`src/rtl/vector_decode_stage.sv`:
```
// vector_decode_stage: vector register file, RAW/WAW scoreboard and a registered
// ID/EX stage with valid/ready handshake, flush and sticky finish.
module vector_decode_stage #(
   parameter int LANES   = 8,
   parameter int LANE_W  = 16,
   parameter int NREGS   = 16,
   parameter int VW      = LANES * LANE_W,
   parameter int RW      = $clog2(NREGS),
   parameter int INSTR_W = 6 + 3 * RW
) (
   input  logic               clk_i,
   input  logic               rst_ni,
   input  logic               in_valid_i,
   input  logic [INSTR_W-1:0] in_instr_i,
   output logic               in_ready_o,
   input  logic               wb_en_i,
   input  logic [RW-1:0]      wb_addr_i,
   input  logic [VW-1:0]      wb_data_i,
   input  logic               flush_i,
   output logic               out_valid_o,
   input  logic               out_ready_i,
   output logic [VW-1:0]      out_rd1_o,
   output logic [VW-1:0]      out_rd2_o,
   output logic [RW-1:0]      out_rd_o,
   output logic [1:0]         out_alu_op_o,
   output logic               out_reg_write_o,
   output logic               out_mem_read_o,
   output logic               out_mem_write_o,
   output logic               out_branch_o,
   output logic               illegal_o,
   output logic               finish_o
);
   logic [VW-1:0] rf_q [NREGS];
   logic [1:0]    cnt_q [NREGS];
   logic [1:0]    cnt_d [NREGS];
   logic [1:0]    dec [NREGS];
   logic [5:0]    op;
   logic [RW-1:0] rd, rs1, rs2;
   logic          known, rw, use1, use2, mr, mw, br, halt, stall, fire, accept;
   logic [1:0]    alu;
   logic [VW-1:0] rd1, rd2;
   logic          out_valid_q, reg_write_q, mem_read_q, mem_write_q, branch_q, halt_q;
   logic          illegal_q, finish_q;
   logic [VW-1:0] rd1_q, rd2_q;
   logic [RW-1:0] rd_q;
   logic [1:0]    alu_q;

   assign op    = in_instr_i[INSTR_W-1 -: 6];
   assign rd    = in_instr_i[3*RW-1 -: RW];
   assign rs1   = in_instr_i[2*RW-1 -: RW];
   assign rs2   = in_instr_i[RW-1:0];
   assign known = op <= 6'h06 || op == 6'h3f;
   assign rw    = op >= 6'h01 && op <= 6'h04;
   assign use1  = op >= 6'h01 && op <= 6'h06;
   assign use2  = (op >= 6'h01 && op <= 6'h03) || op == 6'h05;
   assign mr    = op == 6'h04;
   assign mw    = op == 6'h05;
   assign br    = op == 6'h06;
   assign halt  = op == 6'h3f;
   assign alu   = op == 6'h01 ? 2'd0 : op == 6'h02 ? 2'd1 : op == 6'h03 ? 2'd2 : 2'd3;

   // A register is busy only if it stays pending after this cycle's write-back.
   function automatic logic busy(input logic [RW-1:0] r);
      return r != '0 && cnt_q[r] > 2'(wb_en_i && wb_addr_i == r);
   endfunction

   assign rd1        = rs1 == '0 ? '0 : (wb_en_i && wb_addr_i == rs1) ? wb_data_i : rf_q[rs1];
   assign rd2        = rs2 == '0 ? '0 : (wb_en_i && wb_addr_i == rs2) ? wb_data_i : rf_q[rs2];
   assign stall      = in_valid_i & ((use1 & busy(rs1)) | (use2 & busy(rs2)) | (rw & busy(rd)));
   assign fire       = out_valid_q & out_ready_i & ~flush_i;
   assign in_ready_o = rst_ni & ~stall & ~flush_i & ~finish_q & (~out_valid_q | fire);
   assign accept     = in_valid_i & in_ready_o;

   // Write-back and a flushed writer both retire one outstanding write; a new writer adds one.
   always_comb begin
      for (int i = 0; i < NREGS; i++) begin
         dec[i]   = 2'(wb_en_i && wb_addr_i == RW'(i))
                  + 2'(flush_i && out_valid_q && reg_write_q && rd_q == RW'(i));
         cnt_d[i] = (cnt_q[i] > dec[i] ? cnt_q[i] - dec[i] : 2'd0)
                  + 2'(accept && rw && rd != '0 && rd == RW'(i));
      end
   end

   always_ff @(posedge clk_i or negedge rst_ni) begin
      if (!rst_ni) begin
         for (int i = 0; i < NREGS; i++) begin
            rf_q[i]  <= '0;
            cnt_q[i] <= '0;
         end
         out_valid_q <= 1'b0;
         rd1_q       <= '0;
         rd2_q       <= '0;
         rd_q        <= '0;
         alu_q       <= '0;
         reg_write_q <= 1'b0;
         mem_read_q  <= 1'b0;
         mem_write_q <= 1'b0;
         branch_q    <= 1'b0;
         halt_q      <= 1'b0;
         illegal_q   <= 1'b0;
         finish_q    <= 1'b0;
      end else begin
         for (int i = 0; i < NREGS; i++) cnt_q[i] <= cnt_d[i];
         if (wb_en_i && wb_addr_i != '0) rf_q[wb_addr_i] <= wb_data_i;
         illegal_q <= accept & ~known;
         if (fire && halt_q) finish_q <= 1'b1;
         if (accept) begin
            out_valid_q <= 1'b1;
            rd1_q       <= rd1;
            rd2_q       <= rd2;
            rd_q        <= rd;
            alu_q       <= alu;
            reg_write_q <= rw;
            mem_read_q  <= mr;
            mem_write_q <= mw;
            branch_q    <= br;
            halt_q      <= halt;
         end else if (fire || flush_i) begin
            out_valid_q <= 1'b0;
         end
      end
   end

   assign out_valid_o     = out_valid_q;
   assign out_rd1_o       = rd1_q;
   assign out_rd2_o       = rd2_q;
   assign out_rd_o        = rd_q;
   assign out_alu_op_o    = alu_q;
   assign out_reg_write_o = reg_write_q;
   assign out_mem_read_o  = mem_read_q;
   assign out_mem_write_o = mem_write_q;
   assign out_branch_o    = branch_q;
   assign illegal_o       = illegal_q;
   assign finish_o        = finish_q;
endmodule

```
`config.mk`:
```
export PLATFORM = ihp-sg13g2
export DESIGN_NAME = vector_decode_stage
export DESIGN_NICKNAME = d
export VERILOG_FILES = /design/src/rtl/vector_decode_stage.sv
export SDC_FILE = /design/constraint.sdc
export NUM_CORES = 2
export LEC_CHECK = 0
export ABC_AREA = 1
export BUFFER_PORTS_ARGS = -buffer_cell sg13g2_buf_2
export CORE_MARGIN = 20
export CORE_UTILIZATION = 60
export DETAILED_ROUTE_END_ITERATION = 8
export PLACE_DENSITY = 0.79
export REMOVE_ABC_BUFFERS = 1
export SYNTH_ARGS = -nofsm -noshare
export SYNTH_HDL_FRONTEND = slang
export SYNTH_SLANG_ARGS = --single-unit
```
`constraint.sdc`:
```
create_clock -name clk_i -period 1.94 [get_ports clk_i]
set_input_delay 0.388 -clock clk_i [delete_from_list [all_inputs] [get_ports clk_i]]
set_output_delay 0.388 -clock clk_i [all_outputs]
set_load 0.02 [all_outputs]
```
## Word-level counts from Yosys, hierarchy flattened

Cells that the tools add are included.

| word-level totals | value |
|---|---|
| output and inout port bits | 270 |
| word-level logic and storage cells | 319 |
| register bits after elaboration | 2350 |
| input port bits | 156 |

| operators by class | value |
|---|---|
| reductions and logical operators | 77 |
| bitwise gates (word level) | 24 |
| multiplexer cells | 43 |
| equality and inequality tests | 55 |
| $add $sub $neg | 48 |
| order comparisons | 28 |

Operators by type and width:

| cell | number |
|---|---|
| bitwise mux 2048 bit | 1 |
| two-way mux 128 bit | 9 |
| binary-select mux 128 bit (select 4 bit) | 2 |
| demux 128 bit (select 4 bit) | 1 |
| equality test 4 bit, second input constant | 24 |
| logical AND 1 bit | 64 |
| equality test 4 x 3 -> 1 bit, second input constant | 12 |
| two-way mux 2 bit | 24 |
| adder 1 x 1 -> 2 bit | 16 |
| adder 2 x 1 -> 2 bit | 16 |
| > comparator 2 bit | 16 |
| subtractor 2 bit | 16 |
| binary-select mux 2 bit (select 4 bit) | 3 |
| equality test 4 x 2 -> 1 bit, second input constant | 6 |
| >= comparator 5 bit, second input constant | 4 |
| zero test 4 bit | 5 |
| inverter 4 -> 5 bit | 4 |
| equality test 6 x 3 -> 1 bit, second input constant | 3 |
| nonzero test 4 bit | 4 |
| bitwise AND 1 bit | 12 |
| equality test 4 x 1 -> 1 bit, second input constant | 3 |
| equality test 4 bit | 3 |
| equality test 6 x 2 -> 1 bit, second input constant | 2 |
| less-or-equal comparator 6 x 3 -> 1 bit, second input constant | 2 |
| other kinds (11) | 23 |

## Longest topological paths before layout

| depth | value |
|---|---|
| depth in word-level cells | 20 |
| depth in mapped cells | 23 |

## Least setup slack after synthesis

OpenSTA, ideal clock, no wires.

| path | value |
|---|---|
| path kind | in2reg |
| start | input port in_instr_i[0] |
| end | register rd2_q[110] (netlist: out_rd2_o[110]) |
| buffers on the path | 8 |
| cell stages on the path | 17 |
| library setup time | 0.128 ns |
| arrival time | 1.642 ns |
| data required time | 1.812 ns |
| setup slack | 0.170 ns |
| path through | buf_8 buf_16 buf_16 a221oi_1 nand2_2 buf_4 nand2_2 nand2_1 nand2_1 nand2_2 nor2_2 nand3_1 buf_4 buf_16 buf_16 buf_16 o21ai_1 |

| on the way | value |
|---|---|
| cells in the longest elaborated chain, start to end | 16 |
| elaborated cells between the ends (all ways) | 25 |
| classes of those cells | order compare: 1; eq/ne: 1; mux: 8; bitwise: 11; reduce/logical: 4 |

Ends and longest elaborated chain:

| item | RTL line | source |
|---|---|---|
| from (decl) | 14 | `input logic [INSTR_W-1:0] in_instr_i,` |
| inverter 4 -> 5 bit (not written as such) | 64, 68 |  |
| binary-select mux 2 bit (select 4 bit) | 64 | `return r != '0 && cnt_q[r] > 2'(wb_en_i && wb_addr_i == r);` |
| two-way mux 2 bit (not written as such) (2 in series) | 64 |  |
| > comparator 2 x 1 -> 1 bit | 64 |  |
| logical AND 1 bit | 64 |  |
| bitwise AND 1 bit | 69 | `assign stall = in_valid_i & ((use1 & busy(rs1)) \| (use2 & busy(rs2)) \| (rw & busy(rd)));` |
| OR 1 bit (2 in series) | 69 |  |
| bitwise AND 1 bit | 69 |  |
| inverter 1 bit | 71 | `assign in_ready_o = rst_ni & ~stall & ~flush_i & ~finish_q & (~out_valid_q \| fire);` |
| bitwise AND 1 bit (4 in series) | 71 |  |
| bitwise AND 1 bit | 72 | `assign accept = in_valid_i & in_ready_o;` |
| to (signal assigned) | 110 | `rd2_q <= rd2;` |
| to (decl) | 44 | `logic [VW-1:0] rd1_q, rd2_q;` |

Several ways; a longest one is shown, not always the timed one. The select of a mux whose other input is x is not followed.
A chain may end at the register's enable or synchronous reset.

## Worst setup path after layout

| path | value |
|---|---|
| start | input port in_instr_i[1] |
| end | output port in_ready_o |

| on the way | value |
|---|---|
| cells in the longest elaborated chain, start to end | 15 |
| elaborated cells between the ends (all ways) | 18 |
| classes of those cells | order compare: 1; eq/ne: 1; mux: 3; bitwise: 10; reduce/logical: 3 |

Ends and longest elaborated chain:

| item | RTL line | source |
|---|---|---|
| inverter 4 -> 5 bit (not written as such) | 64 |  |
| binary-select mux 2 bit (select 4 bit) | 64 |  |
| two-way mux 2 bit (not written as such) (2 in series) | 64 |  |
| > comparator 2 x 1 -> 1 bit | 64 |  |
| logical AND 1 bit (*) | 64 |  |
| bitwise AND 1 bit (*) | 69 |  |
| OR 1 bit (*) (2 in series) | 69 |  |
| bitwise AND 1 bit (*) | 69 |  |
| inverter 1 bit (*) | 71 |  |
| bitwise AND 1 bit (*) (4 in series) | 71 |  |
| to (decl) | 15 | `output logic in_ready_o,` |

Mark *: on every way between the ends. The rest lies on a longest branch, timed or not. The select of a mux whose other input is x is not followed.

==> impl_metrics.ini <==
[sta]
finalWorstSetupSlack_ps = -143.6
max_freq_ghz = 0.4799
fin_skew_ps = 12.64
whs_ps = 166.6
drv_fanout = 1
setup_tns_ps = -405.1
slew_viol_final = 0
timing.final.crit_share_pct = 107.4
hold_violations = 0
period_needed_ps = 2084
final-setup-viol-count = 13
rsz0062_at_grt = true
worst_pin_slew_ps = 419.0
relSlewSlack_pct = 83.29

[drt]
vias = 128800
wl_metal2_um = 267600
wire_per_inst_um = 34.59
dr_wl_metal4_um = 62670
wl_um = 622500
drt-vias-per-instance = 7.156
ant_nets = 0
drt-initial-drc-count = 11640
wl_metal3_um = 288000
first_pass_iters = 5
drc = 0

[floorplan]
die_area_mm2 = 0.4227
die_y_um = 650.2
io-pin-count = 426
die_w_um = 650.2
num_rows = 160
taps = 0
core_area_mm2 = 0.3687
start_util_pct = 60.59

[cells_and_area]
layout-drive-gt1-share_pct = 11.19
layout_common_cells = 3652 x o21ai_1, 2949 x nand2_1, 2200 x dfrbpq_1
area_growth_pct = 17.68
final_common_cell = o21ai_1
num-fill-cells = 16540
nets = 18110

[grt]
antenna_found_initial = 0
grt_first_pass_wirelength_um = 909800
grt_max_degree = 17
grt_use_total_pct = 18.00
grt_pass1_vias = 119000
overflow = 0

[pwr]
power.total_mw = 138.6
ir_drop_v = 0.02153
p_leak_nw = 8613
power_density_mw_per_mm2 = 527.2

[worst_setup_path]
startpoint_type = input port
cp_max_fo = 8
crit_end = in_ready_o
r2r-start = cnt_q[18]$_DFF_PN0_
rr_worst_depth = 17
r2r_slack_ps = 90
worstSetupEndpointType = output port
startpoint = in_instr_i[1]
worstSetupPathType = input port to output port
r2r_end = out_rd1_o[98]$_DFFE_PN0P_
crit_required_ps = 1550
arrival_ps = 1700

[clock_network]
clock_latency_ps = 470
clock-root-buffer = buf_16
cts_sinks = 2222
clk_pin_slew_ps = 20
clockBufferDepth = 4
cts_tree = built
cts_max_level = 6
cts_made_buffers = 359

[run_status]
run_status = complete, but fails checks
violations = fanout limit, setup timing

[placement]
dp_slack_ps = -862.8
port_buffers = 425
hpwlAfterDp_um = 476400
place.gp.congestion = 0.5422

[job]
cap_violations = 0

[synthesis]
netlist_instances = 15460
synth.avg_cell_area_um2 = 14.45
yosysTopAreaCell = dfrbpq_1
synth_cell_types = 35
ys.flop_type = dfrbpq_1
ys_ff_latch = 2222
yosysTopAreaCellShare_pct = 48.73
synthesis.area_mm2 = 0.2234
synth.yosys.seq_area_share_pct = 48.73
synth.area.top_cells = dfrbpq_1 49%, o21ai_1 15%, nand2_1 9.7%
yosys_warnings = 1

[hold_path]
min_path_type = input port to flop
worst max-delay path, stage by stage:
cell      delay (ps)
buf_2             80
buf_16            90
inv_4             80
buf_8            100
nand2_1           50
a221oi_1         210
nand2_2          120
nand2_2           60
nand2_2           50
nand2_2           40
nand2_2           50
nor2_2            60
buf_2            100
nor2b_2           30
nor2b_2           80
buf_8             90
stage by stage:
| step | instance area, um2 | instances | utilization [%] |
|---|---|---|---|
| final | 262900 | 18000 | 71.30 |
| after global routing | 262900 | 17990 | 71.30 |
| after CTS | 261800 | 17980 | 71.00 |
| after detailed placement | 243100 | 17560 | 65.94 |
| after global placement | 243100 | 17550 | 65.93 |
| after floorplan | 208100 | 13910 | - |
synthesized netlist by cell type, types with 165 or more instances:
cell type and count:
buf_1 796, dfrbpq_1 2222, nand2_1 2978, a22oi_1 567, nand3_1 530, nand2b_1 393, nand4_1 165, a21o_1 340
o21ai_1 3652, buf_2 629, a21oi_1 1619, inv_1 1108
worst min path at each step:
stage	start	to	slack, ps	depth (start not counted)
CTS	wb_data_i[81]	rf_q[1617]$_DFFE_PN0P_	3	3
global route	in_instr_i[12]	out_alu_op_o[1]$_DFFE_PN0P_	20	3
finish	in_instr_i[12]	out_alu_op_o[1]$_DFFE_PN0P_	170	3
floorplan	halt_q$_DFFE_PN0P_	halt_q$_DFFE_PN0P_	270	2
detailed placement	out_rd1_o[84]$_DFFE_PN0P_	out_rd1_o[84]$_DFFE_PN0P_	280	2
global placement	halt_q$_DFFE_PN0P_	halt_q$_DFFE_PN0P_	280	2
state kept, by name, summed over array words and instances (netlist names):
register	flops
rf_q	1920
out_rd1_o	128
out_rd2_o	128
cnt_q	32
out_rd_o	4
out_alu_op_o	2
finish_o	1
halt_q	1
illegal_o	1
out_branch_o	1
out_mem_read_o	1
out_mem_write_o	1
out_reg_write_o	1
out_valid_o	1
layer usage:
metal	track usage [%]	vias to the layer above	part of all wire (%)
Metal1	-	59310	-
Metal2	41.02	60320	43
Metal3	30.46	8818	46
Metal4	1.296	319	10
Metal5	0.2071	-	0.67
logic make-up after synthesis:
logic type / Yosys count / share of synthesized area (%)
AND/OR/NAND/NOR: 4339 / 15.29
flip-flops: 2222 / 48.73
multiplexers: 1 / 0.008123
AO/OA/AOI/OAI: 6213 / 26.32
XOR/XNOR: 12 / 0.07798
buffers and inverters: 2668 / 9.568
where the power goes:
part | internal [mW] | switching (mW) | total [mW]
combinational | 6.41 | 10.4 | 16.8
sequential | 72.7 | 4.04 | 76.8
clock | 30.1 | 15.0 | 45.0
area by class of cell:
type	count	area, um2	area share [%]
inverter	1120	6165	2.345
sequential	2222	108900	41.42
antenna	2	10.89	0.004141
clock buffer	401	18190	6.919
multi-input combinational	10570	93320	35.50
timing repair buffer	3684	36290	13.80
clock inverter	1	7.258	0.002761
repair_timing:
item | CTS | global route
hold buffers | 8 | 0
endpoints found under the setup margin | 135 | 195
hold endpoints to repair | 9 | 0
setup buffers | 10 | 14
pin swaps | 15 | 56
gates resized for setup | 63 | 153
(Power assumes the default switching activity.)
